==> config.mk <==
export PLATFORM = ihp-sg13g2
export DESIGN_NAME = multicycle_ctrl
export DESIGN_NICKNAME = d
export VERILOG_FILES = /design/src/rtl/multicycle_ctrl.sv
export SDC_FILE = /design/constraint.sdc
export NUM_CORES = 1
export LEC_CHECK = 0
export ABC_AREA = 0
export BUFFER_PORTS_ARGS = -buffer_cell sg13g2_buf_2
export CORE_AREA = 20 20 83 86
export CTS_CLUSTER_SIZE = 7
export DETAILED_ROUTE_END_ITERATION = 16
export DIE_AREA = 0 0 103 106
export SETUP_SLACK_MARGIN = 0.3
export SLEW_MARGIN = 5
export SYNTH_ARGS = -nofsm -noshare
export SYNTH_HDL_FRONTEND = slang
export SYNTH_SLANG_ARGS = --single-unit
export TNS_END_PERCENT = 20
==> constraint.sdc <==
create_clock -name Clk -period 1 [get_ports Clk]
set_input_delay 0.1 -clock Clk [delete_from_list [all_inputs] [get_ports Clk]]
set_output_delay 0.1 -clock Clk [all_outputs]
set_load 0.005 [all_outputs]
==> src/rtl/multicycle_ctrl.sv <==
// Moore control FSM for a shared-resource multi-cycle MIPS datapath.
// Sequences fetch/decode/execute and drives every mux select and write enable.
module multicycle_ctrl #(
  parameter bit TRAP_ON_ILLEGAL = 1'b1
) (
  input  logic       Clk,
  input  logic       Reset,
  input  logic [5:0] Op,
  input  logic [5:0] Funct,
  input  logic       Z,
  output logic       PCEn,
  output logic [1:0] PCSrc,
  output logic       IorD,
  output logic       MemRead,
  output logic       MemWrite,
  output logic       IRWrite,
  output logic       RegDst,
  output logic       MemtoReg,
  output logic       RegWrite,
  output logic       ALUSrcA,
  output logic [1:0] ALUSrcB,
  output logic [2:0] ALUCtr,
  output logic       InstDone,
  output logic       Illegal,
  output logic [3:0] State
);

  typedef enum logic [3:0] {
    StIf     = 4'd0,
    StId     = 4'd1,
    StMemAdr = 4'd2,
    StMemRd  = 4'd3,
    StMemWb  = 4'd4,
    StMemWr  = 4'd5,
    StExe    = 4'd6,
    StRwb    = 4'd7,
    StBeq    = 4'd8,
    StJmp    = 4'd9,
    StExi    = 4'd10,
    StIwb    = 4'd11,
    StTrap   = 4'd15
  } state_e;

  localparam logic [5:0] OpRtype = 6'b000000;
  localparam logic [5:0] OpLw    = 6'b100011;
  localparam logic [5:0] OpSw    = 6'b101011;
  localparam logic [5:0] OpBeq   = 6'b000100;
  localparam logic [5:0] OpJ     = 6'b000010;
  localparam logic [5:0] OpAddi  = 6'b001000;
  localparam logic [5:0] OpOri   = 6'b001101;

  localparam logic [2:0] AluAnd = 3'b000;
  localparam logic [2:0] AluOr  = 3'b001;
  localparam logic [2:0] AluAdd = 3'b010;
  localparam logic [2:0] AluSub = 3'b110;
  localparam logic [2:0] AluSlt = 3'b111;

  state_e     state_q, state_d;
  logic       pc_write, pc_write_cond;
  logic       funct_valid;
  logic [2:0] funct_alu;

  // R-type function decode; unknown functs fall back to add with no writeback.
  always_comb begin
    funct_valid = 1'b1;
    unique case (Funct)
      6'b100000: funct_alu = AluAdd;
      6'b100010: funct_alu = AluSub;
      6'b100100: funct_alu = AluAnd;
      6'b100101: funct_alu = AluOr;
      6'b101010: funct_alu = AluSlt;
      default: begin
        funct_alu   = AluAdd;
        funct_valid = 1'b0;
      end
    endcase
  end

  always_ff @(posedge Clk) begin
    if (Reset) begin
      state_q <= StIf;
    end else begin
      state_q <= state_d;
    end
  end

  always_comb begin
    state_d = StIf;
    case (state_q)
      StIf: state_d = StId;
      StId: begin
        case (Op)
          OpRtype:       state_d = StExe;
          OpLw, OpSw:    state_d = StMemAdr;
          OpBeq:         state_d = StBeq;
          OpJ:           state_d = StJmp;
          OpAddi, OpOri: state_d = StExi;
          default:       state_d = TRAP_ON_ILLEGAL ? StTrap : StIf;
        endcase
      end
      StMemAdr: begin
        if (Op == OpLw) begin
          state_d = StMemRd;
        end else if (Op == OpSw) begin
          state_d = StMemWr;
        end else begin
          state_d = StIf;
        end
      end
      StMemRd: state_d = StMemWb;
      StExe:   state_d = StExe == state_q ? StRwb : StIf;
      StExi:   state_d = StIwb;
      StTrap:  state_d = StTrap;
      default: state_d = StIf;
    endcase
  end

  always_comb begin
    pc_write      = 1'b0;
    pc_write_cond = 1'b0;
    PCSrc         = 2'b00;
    IorD          = 1'b0;
    MemRead       = 1'b0;
    MemWrite      = 1'b0;
    IRWrite       = 1'b0;
    RegDst        = 1'b0;
    MemtoReg      = 1'b0;
    RegWrite      = 1'b0;
    ALUSrcA       = 1'b0;
    ALUSrcB       = 2'b00;
    ALUCtr        = AluAnd;
    InstDone      = 1'b0;
    Illegal       = 1'b0;
    case (state_q)
      StIf: begin
        MemRead  = 1'b1;
        IRWrite  = 1'b1;
        ALUSrcB  = 2'b01;
        ALUCtr   = AluAdd;
        pc_write = 1'b1;
      end
      StId: begin
        ALUSrcB = 2'b11;
        ALUCtr  = AluAdd;
        case (Op)
          OpRtype, OpLw, OpSw, OpBeq, OpJ, OpAddi, OpOri: Illegal = 1'b0;
          default:                                        Illegal = 1'b1;
        endcase
      end
      StMemAdr: begin
        ALUSrcA = 1'b1;
        ALUSrcB = 2'b10;
        ALUCtr  = AluAdd;
      end
      StMemRd: begin
        MemRead = 1'b1;
        IorD    = 1'b1;
      end
      StMemWb: begin
        RegWrite = 1'b1;
        MemtoReg = 1'b1;
        InstDone = 1'b1;
      end
      StMemWr: begin
        MemWrite = 1'b1;
        IorD     = 1'b1;
        InstDone = 1'b1;
      end
      StExe: begin
        ALUSrcA = 1'b1;
        ALUCtr  = funct_alu;
      end
      StRwb: begin
        RegWrite = funct_valid;
        RegDst   = 1'b1;
        InstDone = 1'b1;
      end
      StBeq: begin
        ALUSrcA       = 1'b1;
        ALUCtr        = AluSub;
        pc_write_cond = 1'b1;
        PCSrc         = 2'b01;
        InstDone      = 1'b1;
      end
      StJmp: begin
        pc_write = 1'b1;
        PCSrc    = 2'b10;
        InstDone = 1'b1;
      end
      StExi: begin
        ALUSrcA = 1'b1;
        ALUSrcB = 2'b10;
        ALUCtr  = (Op == OpOri) ? AluOr : AluAdd;
      end
      StIwb: begin
        RegWrite = 1'b1;
        InstDone = 1'b1;
      end
      default: ;
    endcase
    PCEn = pc_write | (pc_write_cond & Z);
    // Reset kills every side effect in the cycle it is asserted.
    if (Reset) begin
      PCEn     = 1'b0;
      MemWrite = 1'b0;
      RegWrite = 1'b0;
      IRWrite  = 1'b0;
      MemRead  = 1'b0;
      InstDone = 1'b0;
      Illegal  = 1'b0;
    end
  end

  assign State = state_q;

endmodule

== After elaboration in Yosys (flattened, before gate mapping) ==
Index checks and enable logic that the tools add are counted.
Storage, ports and cells
  bits in registers: 4
  word-level logic and storage cells: 72
  output and inout port bits: 22
Cells by class
  reduce and logical (&&, ||, !) cells: 14
  equal/unequal tests: 24
  bitwise operators: 2
  muxes and demuxes: 31
Operator list (number)
  equality test 6 bit, second input constant: 7
  case mux 4 bit (7 select lines): 1
  case mux 3 bit (4 select lines): 2
  equality test 4 bit, second input constant: 5
  two-way mux 1 bit: 20
  case mux 4 bit (5 select lines): 1
  equality test 4 x 3 -> 1 bit, second input constant: 4
  OR reduction 2 bit: 7
  equality test 6 x 4 -> 1 bit, second input constant: 2
  two-way mux 3 bit: 3
  equality test 4 x 2 -> 1 bit, second input constant: 2
  OR reduction 7 bit: 1
  equality test 6 x 2 -> 1 bit, second input constant: 1
  equality test 6 x 3 -> 1 bit, second input constant: 1
  logical NOT 6 bit: 1
  case mux 2 bit (3 select lines): 1
  OR reduction 6 bit: 1
  OR reduction 5 bit: 1
  equality test 3 x 4 -> 1 bit, first input constant: 1
  equality test 4 x 1 -> 1 bit, second input constant: 1
  logical NOT 4 bit: 1
  case mux 2 bit (2 select lines): 1
  OR reduction 4 bit: 1
  OR reduction 3 bit: 1
  other kinds (4): 4

== Logic depth before layout (Yosys ltp) ==
Gate-level depths: netlist of run 1.
  depth in word-level cells: 5
  depth in mapped cells: 6
  mapped depth without buffers: 5

== Worst setup path before layout of run 1 ==
OpenSTA, ideal clock, no wires.
  path kind: register -> output
  start: reg state_q[0], in the netlist State[0]
  end: out RegWrite
  stages on the path, launching flop included: 6
  path buffers: 1
  arrival: 749 ps
  data required time: 900 ps
  slack: 151 ps
  cell sequence: dfrbpq_1 > buf_8 > nand2_1 > nor4_1 > o21ai_1 > a21oi_1
Between the ends
  longest elaborated chain between the ends: 4
  elaborated cells on any way between the ends: 6
  those cells by class: eq/ne: 3; mux: 2; reduce/logical: 1
Ends and longest elaborated chain
  from (decl): RTL line 58  | state_e state_q, state_d;
  from (signal assigned): RTL line 81  | state_q <= StIf;
  from (signal assigned): RTL line 83  | state_q <= state_d;
  equality test 4 bit / equality test 4 x 3 -> 1 bit (equally long branches): RTL line 134  | case (state_q)
  OR reduction 2 bit (no source line)
  case mux 1 bit (2 select lines) (*): RTL line 134
  two-way mux 1 bit (*): RTL line 203  | if (Reset) begin
  to (decl): RTL line 19  | output logic RegWrite,
Every way passes the cells marked *; elsewhere a longest branch is shown, timed or not.

== Final worst setup path of run 1 ==
  start: reg state_q[0], in the netlist State[0]
  end: reg state_q[0], in the netlist State[0]
Between the ends
  longest elaborated chain between the ends: 3
  elaborated cells on any way between the ends: 10
  those cells by class: eq/ne: 7; mux: 2; reduce/logical: 1
Ends and longest elaborated chain
  equality test 3 x 4 -> 1 bit: RTL line 89, 111
  two-way mux 3 bit: RTL line 111  | StExe: state_d = StExe == state_q ? StRwb : StIf;
  case mux 4 bit (7 select lines) (*): RTL line 89  | case (state_q)
Marks and branches as above.
A chain may end at the register's enable or synchronous reset.

==> results of run 1 <==
==> worst max path at each step <==
stage,cells after the start,endpoint,from
after floorplan,6,State[0]$_SDFF_PP0_,State[1]$_SDFF_PP0_
after global placement,6,State[0]$_SDFF_PP0_,State[2]$_SDFF_PP0_
after detailed placement,4,InstDone,State[3]$_SDFF_PP0_
after CTS,5,InstDone,State[3]$_SDFF_PP0_
after global routing,6,Illegal,State[1]$_SDFF_PP0_
final,6,State[0]$_SDFF_PP0_,State[0]$_SDFF_PP0_
==> worst max-delay path: stages, from the launching register on <==
cell and delay, ns:
dfrbpq_2 0.24, buf_2 0.13, nand2b_1 0.11, nand4_1 0.13, and2_1 0.11, and3_1 0.09, a21oi_2 0.06
==> cell families after synthesis <==
logic type | synth area share [%]
buffers and inverters | 8.66
other | 0.559
multiplexers | 1.40
XOR/XNOR | 3.35
AO/OA/AOI/OAI | 19.0
AND/OR/NAND/NOR | 52.0
flip-flops | 15.1
==> per-layer routing <==
metal | vias up | part of all wire (%) | routed length [um]
Metal1 | 530 | - | -
Metal3 | 22 | 38 | 1640
Metal5 | - | 0 | 0
Metal2 | 442 | 60 | 2580
Metal4 | 0 | 2.0 | 86
==> power by group through the flow <==
stage	registers (uW)	logic (uW)	clock network, uW
after CTS	351	1080	114
final	360	1200	115
after global routing	362	1310	125
after detailed placement	348	959	0
after global placement	348	950	0
after floorplan	340	628	0
==> through the flow <==
step	hold WS (ns)	instance area (um2)	utilization, %	TNS [ns]
2_1_floorplan	0.153	1330	-	0
3_3_place_gp	0.318	1680	44.4	0
3_5_place_dp	0.311	1680	44.4	0
4_1_cts	0.168	1850	49.0	0
5_1_grt	0.163	1960	52.0	-0.213
6_report	0.168	1960	52.0	0
==> cell type report <==
| type | count | area [um2] | share of cell area (%) |
|---|---|---|---|
| clock buffers | 4 | 34.5 | 1.76 |
| multi-input cells | 99 | 1040 | 53.1 |
| flip-flops and latches | 4 | 203 | 10.4 |
| repair buffers | 67 | 635 | 32.3 |
| tie cells | 4 | 29.0 | 1.48 |
| inverters | 3 | 18.1 | 0.924 |
==> repair_timing <==
item                                    in CTS  in global routing
hold buffers                                 0                  0
resized for setup                           12                 17
endpoints found under the setup margin      24                 24
setup buffers                               10                  6
pin swaps                                    8                 15
==> placed cells by master (no fill, tap or decap), drive strengths merged, types with 4 or more instances in the layout <==
cell	synthesis	final
nand2b	9	9
a21oi	12	12
tiehi	1	4
nor2b	7	7
nor2	19	19
nand2	6	6
o21ai	8	8
or2	4	4
nand3	5	5
buf	5	71
dfrbpq	4	4
nor4	5	5
==> results.json, run 1 <==
{
  "status": "finished clean",
  "synth_area_um2": 1300,
  "period_needed_ns": 0.983,
  "gr-usage-metal3_pct": 6.88,
  "grt_antenna_before_repair": 0,
  "yosysSeqAreaShare_pct": 15.1,
  "core.rowCount": 16,
  "clkTransAtPathRegs_ns": 0.03,
  "wirelength_um": 4310,
  "cts-root-buf": "buf_2",
  "netlist.area_leader.share_pct": 15.1,
  "synth-seq-cells": 4,
  "insertion_delay_ns": 0.14,
  "metal2_usage_pct": 14.9,
  "avgSynthCellArea_um2": 11.6,
  "total_power_uw": 1680,
  "tritoncts": "built",
  "yosys_most_used_dff": "dfrbpq_1",
  "die_width_um": 103,
  "worstPathRequired_ns": 1.02,
  "hold_path_end": "State[3]$_SDFF_PP0_",
  "grt_pass1_wl_um": 6260,
  "p_seq_share_pct": 21.4,
  "clk_path_buf_depth": 2,
  "power_leakage_uw": 0.122,
  "vias_per_cell": 5.49,
  "dr.pass1.iters": 4,
  "setup_viol": 0,
  "syn_inst": 112,
  "max-slew-margin-rel_pct": 90.2,
  "largest_reg_flops": 4,
  "power_switching_uw": 691,
  "track_usage_pct": 5.13,
  "hold_violations": 0,
  "hpwl_um": 3320,
  "die_h_um": 106,
  "cts_sinks": 4,
  "vias": 994,
  "drt_iter0_markers": 75,
  "grt_overflow_total": 0,
  "area_growth_pct": 51.1,
  "slew_violations": 0,
  "io_buffer_count": 36,
  "rsz0062_at_grt": "true",
  "nets": 197,
  "ir_drop_uv": 4450,
  "drive_gt1_share_pct": 43.6,
  "cts_buffers": 3,
  "nWellTaps": 0,
  "fillers": 238,
  "drcViolationCount": 0,
  "critPathMaxFanout": 8,
  "ys_warn_count": 1,
  "r2r_slack_ns": 0.02,
  "hold_depth": 2,
  "synth_top_area_cell": "dfrbpq_1",
  "grt_busiest_layer": "Metal2",
  "cp_data_arrival_time_ns": 1.00,
  "pre_cts_slack_ns": 0.0174,
  "setup_ws_ns": 0.0169,
  "wl_per_cell_um": 23.8,
  "r2r_end": "State[0]$_SDFF_PP0_",
  "swShare_pct": 41.2,
  "htree_num_levels": 1,
  "first_global_vias": 975,
  "diodes": 0,
  "grtUsagemetal4_pct": 0,
  "yosys.cell_count.top_type": "nor2_1",
  "coreArea_um2": 3770,
  "yosys-top-cells-area": "dfrbpq_1 (15%), nor2_1 (9.5%), a21oi_1 (7.7%), o21ai_1 (5.6%), buf_8 (5.4%)",
  "start_util_pct": 34.4,
  "fmax_mhz": 1020,
  "p_comb_share_pct": 71.7,
  "startpoint_type": "flop",
  "io_pins": 37,
  "yosys-top-cells-count": "nor2_1 (17), a21oi_1 (11), o21ai_1 (8)",
  "worstHoldStart": "Reset",
  "instances_no_fill": 181,
  "p_int_uw": 986,
  "end_kind": "flop",
  "path_class": "reg2reg",
  "r2r_cells": 6,
  "worst_slew_pin_slew_ns": 0.245,
  "grt_max_degree": 9,
  "power.density_nw_per_um2": 855,
  "period_share_pct": 98.3,
  "hp-class": "in2reg",
  "rr_startpoint": "State[0]$_SDFF_PP0_",
  "drv_fanout": 0,
  "drtAntennaViolNets": 0,
  "yosysUniqueCellTypes": 34,
  "clkPwrFrac_pct": 6.8,
  "dieArea_um2": 10900,
  "fin_skew_ns": 0.00157,
  "drv_cap": 0,
  "place_congestion": 0.560,
  "dp_cells": 161
}
Note: power is estimated with default switching activity, not from simulation.
==> inputs of run 2 (changes only) <==
BUFFER_PORTS_ARGS = not set   (was -buffer_cell sg13g2_buf_2)
DONT_BUFFER_PORTS = 1   (was not set)
PLACE_DENSITY = 0.53   (was not set)
==> run 2 against run 1 <==
Global-route usage shrank 0.35 points. Sequential share of layout area grew 2.0 points. Wire length fell by 12%. Via count shrank 7.8%. Register-to-register slack improved by 0.04 ns. Combinational power fell by 14%. First-iteration DRC count decreased by 5.3%. Fmax up 2.0%. Clock skew is 0.0049 ns higher. Hold slack got worse by 0.16 ns. Final area decreased by 16%. Largest power group unchanged. Highest routed layer unchanged.
==> results.json, run 2 (synthesized netlist as in run 1, its figures left out) <==
{
  "worstPathCellList": "buf_8, nand2_2, nor4_2, a22oi_1, a21oi_2",
  "clkTransAtPathRegs_ns": 0.04,
  "r2r_end": "State[0]$_SDFF_PP0_",
  "grt_max_degree": 9,
  "drv_fanout": 0,
  "worstHoldStart": "Reset",
  "die_width_um": 103,
  "status": "finished clean",
  "power_switching_uw": 625,
  "die_h_um": 106,
  "multi_input_area_um2": 1070,
  "power_leakage_uw": 0.140,
  "hold_depth": 1,
  "grt_pass1_wl_um": 5810,
  "cp.buffers_inverters": 1,
  "nets": 162,
  "first_global_vias": 902,
  "setup_ws_ns": 0.0363,
  "nWellTaps": 0,
  "startpoint_type": "flop",
  "drt_iter0_markers": 71,
  "swShare_pct": 42.1,
  "coreArea_um2": 3770,
  "hpwl_um": 3040,
  "period_needed_ns": 0.964,
  "hold_path_end": "State[3]$_SDFF_PP0_",
  "final_cell_mix": "buf_1 (25), nor2_1 (11), nor2_2 (8), o21ai_1 (8), buf_2 (8)",
  "wirelength_um": 3770,
  "cts_sinks": 4,
  "max-slew-margin-rel_pct": 91.7,
  "dp_cells": 126,
  "drtAntennaViolNets": 0,
  "fmax_mhz": 1040,
  "place_congestion": 0.543,
  "max_stage_delay_ns": 0.21,
  "ir_drop_uv": 7410,
  "critPathMaxFanout": 5,
  "cp_top_family": "simple AND/OR/NAND/NOR gates",
  "clk_path_buf_depth": 2,
  "dieArea_um2": 10900,
  "area_growth_pct": 26.3,
  "setup_viol": 0,
  "drcViolationCount": 0,
  "r2r_cells": 7,
  "pre_cts_slack_ns": 0.0944,
  "cp_data_arrival_time_ns": 0.86,
  "rsz0062_at_grt": "true",
  "r2r_slack_ns": 0.06,
  "largest_reg_flops": 4,
  "hold_violations": 0,
  "vias_per_cell": 6.27,
  "p_int_uw": 858,
  "start_util_pct": 34.4,
  "io_pins": 37,
  "grt_overflow_total": 0,
  "grt_antenna_before_repair": 0,
  "io_buffer_count": 0,
  "vias": 916,
  "fillers": 250,
  "hp-class": "in2reg",
  "instances_no_fill": 146,
  "slew_violations": 0,
  "seqCellArea_um2": 203,
  "fin_skew_ns": 0.00644,
  "drv_cap": 0,
  "p_comb_share_pct": 69.1,
  "insertion_delay_ns": 0.14,
  "rr_startpoint": "State[0]$_SDFF_PP0_",
  "clkPwrFrac_pct": 7.7,
  "cts-root-buf": "buf_2",
  "worst_slew_pin_slew_ns": 0.208,
  "hold-worst-slack_ns": 0.0101,
  "mostFrequentLayoutCell": "buf_1",
  "diodes": 0,
  "wl_per_cell_um": 25.8,
  "worstPathRequired_ns": 0.90,
  "track_usage_pct": 4.79,
  "drive_gt1_share_pct": 29.5,
  "htree_num_levels": 1,
  "path_class": "reg2out",
  "p_seq_share_pct": 23.2,
  "cp_slowest_cell": "dfrbpq_2",
  "dr.pass1.iters": 4,
  "core.rowCount": 16,
  "cts_buffers": 3,
  "end_kind": "output pin",
  "period_share_pct": 96.4,
  "power.density_nw_per_um2": 904,
  "tritoncts": "built"
}
## run 2: what timing repair did
action                                  CTS  global route
setup buffers                            12             4
endpoints found under the setup margin   22            23
pin swaps                                 8            11
gates resized for setup                   7            18
hold buffers                              0             0
## run 2: per-layer routing
metal   track usage [%]  routed length [um]
Metal2             13.0                2030
Metal4                0                  56
Metal3             7.04                1680
Metal5                0                   0
## run 2: layout make-up
class / count / share of cell area [%]
Sequential cell: 4 / 12.4
Inverter: 3 / 1.11
Timing Repair Buffer: 32 / 17.7
Tie cell: 4 / 1.77
Clock buffer: 4 / 2.10
Multi-Input combinational cell: 99 / 64.9
## run 2: power groups by stage
stage | combinational [uW] | clock, uW | sequential, uW
2_1_floorplan | 628 | 0 | 340
4_1_cts | 914 | 122 | 342
3_5_place_dp | 805 | 0 | 355
6_report | 1030 | 114 | 344
3_3_place_gp | 813 | 0 | 355
5_1_grt | 1130 | 131 | 348
## run 2: metrics by stage
| stage | area (um2) | util (%) | TNS, ns | total power (uW) |
|---|---|---|---|---|
| after global placement | 1380 | 36.6 | 0 | 1170 |
| after CTS | 1540 | 40.7 | 0 | 1380 |
| final | 1640 | 43.5 | 0 | 1480 |
| after detailed placement | 1380 | 36.6 | 0 | 1160 |
| after global routing | 1640 | 43.5 | -0.0738 | 1610 |
| after floorplan | 1330 | - | 0 | 967 |
## run 2: worst max-delay path by stage
stage                        startpoint  cells past startpoint  slack (ns)             endpoint
finish              State[2]$_SDFF_PP0_                      5        0.04            ALUCtr[0]
global route        State[3]$_SDFF_PP0_                      5       -0.03            ALUCtr[2]
CTS                 State[2]$_SDFF_PP0_                      5        0.03            ALUCtr[0]
detailed placement  State[2]$_SDFF_PP0_                      5        0.09  State[0]$_SDFF_PP0_
global placement    State[2]$_SDFF_PP0_                      5        0.07            ALUCtr[0]
floorplan           State[1]$_SDFF_PP0_                      6        0.19  State[0]$_SDFF_PP0_
==> inputs of run 3 (changes only) <==
PLACE_DENSITY = not set   (was 0.53)
SLEW_MARGIN = 20   (was 5)
clock period = 0.9 ns   (was 1 ns; I/O delays follow)
==> run 3 against run 2 <==
The run now ends with negative setup slack unresolved. First-iteration DRC count is 39% lower. Sequential power is 17% higher. Sequential cell count stayed put. Critical endpoint is now State[1]$_SDFF_PP0_. Largest power group unchanged.
==> results.json, run 3 (synthesized netlist as in run 1, its figures left out) <==
{
  "tritoncts": "built",
  "track_usage_pct": 4.86,
  "htree_num_levels": 1,
  "start_util_pct": 34.4,
  "fmax_mhz": 1050,
  "path_class": "reg2reg",
  "fin_skew_ns": 0.00985,
  "die_h_um": 106,
  "clkPwrFrac_pct": 7.6,
  "coreArea_um2": 3770,
  "p_comb_share_pct": 68.5,
  "wirelength_um": 3780,
  "first_global_vias": 916,
  "area_growth_pct": 27.1,
  "cts-root-buf": "buf_2",
  "hold_buffers": 0,
  "drv_fanout": 0,
  "io_buffer_count": 0,
  "dieArea_um2": 10900,
  "wl_per_cell_um": 26.1,
  "vias": 905,
  "clkTransAtPathRegs_ns": 0.04,
  "setup_viol": 11,
  "grt_antenna_before_repair": 0,
  "instances_no_fill": 145,
  "diodes": 0,
  "drive_gt1_share_pct": 35.2,
  "seqCellArea_um2": 203,
  "p_seq_share_pct": 23.9,
  "nets": 161,
  "p_int_uw": 972,
  "setup_ws_ns": -0.0543,
  "status": "complete, but fails checks",
  "clk_path_buf_depth": 2,
  "drv_cap": 0,
  "rsz0062_at_grt": "true",
  "period_share_pct": 106,
  "hold_path_end": "State[3]$_SDFF_PP0_",
  "cp_slowest_cell": "dfrbpq_2",
  "mostFrequentLayoutCell": "buf_1",
  "startpoint_type": "flop",
  "end_kind": "flop",
  "violations": "negative setup slack",
  "worst_slew_pin_slew_ns": 0.221,
  "cts_sinks": 4,
  "max_stage_delay_ns": 0.23,
  "die_width_um": 103,
  "power_switching_uw": 709,
  "r2r_slack_ns": -0.05,
  "largest_reg_flops": 4,
  "swShare_pct": 42.2,
  "power.density_nw_per_um2": 1020,
  "grt_max_degree": 9,
  "power_leakage_uw": 0.139,
  "max-slew-margin-rel_pct": 91.2,
  "worstPathRequired_ns": 0.91,
  "drtAntennaViolNets": 0,
  "insertion_delay_ns": 0.14,
  "hold_violations": 0,
  "io_pins": 37,
  "grt_overflow_total": 0,
  "drt_iter0_markers": 43,
  "core.rowCount": 16,
  "rr_startpoint": "State[3]$_SDFF_PP0_",
  "crit_path_frequent_cell": "a21oi_1",
  "slew_violations": 0,
  "multi_input_area_um2": 1070,
  "place_congestion": 0.541,
  "worstHoldStart": "Reset",
  "grt_pass1_wl_um": 5840,
  "hp-class": "in2reg",
  "hold_depth": 1,
  "hpwl_um": 3070,
  "nWellTaps": 0,
  "critPathMaxFanout": 7,
  "final_cell_mix": "buf_1 (17), buf_2 (15), nor2_1 (11)",
  "cp_data_arrival_time_ns": 0.96,
  "worstPathCellList": "or2_1, buf_2, nor4_2, a21oi_1, a21oi_1",
  "dp_cells": 134,
  "vias_per_cell": 6.24,
  "pre_cts_slack_ns": 0.00418,
  "cts_buffers": 3,
  "dr.pass1.iters": 4,
  "drcViolationCount": 0,
  "r2r_cells": 5,
  "fillers": 247,
  "r2r_end": "State[1]$_SDFF_PP0_",
  "ir_drop_uv": 4700,
  "period_needed_ns": 0.954
}
run 3: changes by cell type in the layout (fill, tap and decap cells not counted):
cell,before,now
buf_1,25,17
buf_2,8,15
a21oi_1,7,8
a21oi_2,5,4
nand2_1,3,2
nand2_2,3,4
nor2b_1,3,2
nor2b_2,4,5
nor3_1,2,3
nor3_2,1,0
nor4_1,3,2
nor4_2,2,3
run 3: per-stage QoR:
stage	power (uW)	utilization (%)	instance area, um2	TNS [ns]	hold WS, ns
2_1_floorplan	1070	-	1330	0	0.143
3_3_place_gp	1290	37.4	1410	0	0.150
3_5_place_dp	1300	37.4	1410	0	0.158
4_1_cts	1620	42.9	1620	-0.235	0.00623
5_1_grt	1820	43.8	1650	-1.26	0.00278
6_report	1680	43.8	1650	-0.335	0.000866
run 3: worst max-delay path by stage:
stage                              startpoint  cells after the start                   to
after floorplan           State[1]$_SDFF_PP0_                      6  State[0]$_SDFF_PP0_
after global placement    State[2]$_SDFF_PP0_                      6  State[0]$_SDFF_PP0_
after detailed placement  State[3]$_SDFF_PP0_                      6  State[0]$_SDFF_PP0_
after CTS                 State[0]$_SDFF_PP0_                      5             RegWrite
after global routing      State[3]$_SDFF_PP0_                      5            ALUCtr[2]
final                     State[3]$_SDFF_PP0_                      5  State[1]$_SDFF_PP0_
run 3: repair_timing:
action                     CTS  global route
setup buffers                7             0
resized for setup           24            10
setup endpoints to repair   23            24
pin swaps                   14             6
run 3: worst max-delay path: cells and delay by family (launching register included):
family | cells | cell delay (ns)
AND/OR/NAND/NOR | 2 | 0.31
flip-flops | 1 | 0.23
AO/OA/AOI/OAI | 2 | 0.16
buffers and inverters | 1 | 0.11
run 3: cell type report:
cell class                      instances  area share (%)
Multi-Input combinational cell         99            64.8
Timing Repair Buffer                   31            17.9
Sequential cell                         4            12.3
Inverter                                3            1.10
Tie cell                                4            1.76
Clock buffer                            4            2.09
run 3: power groups by stage:
stage	logic, uW	clock network [uW]	registers (uW)
2_1_floorplan	697	0	377
3_3_place_gp	901	0	389
4_1_cts	1090	129	401
6_report	1150	129	401
3_5_place_dp	905	0	394
5_1_grt	1270	138	413
run 3: routing by layer:
layer / part of all wire, % / GRT usage [%] / wire [um] / vias up
Metal1: - / - / - / 461
Metal4: 2.9 / 0 / 110 / 0
Metal3: 41 / 7.01 / 1540 / 24
Metal2: 56 / 13.4 / 2130 / 420
Metal5: 0 / 0 / 0 / -
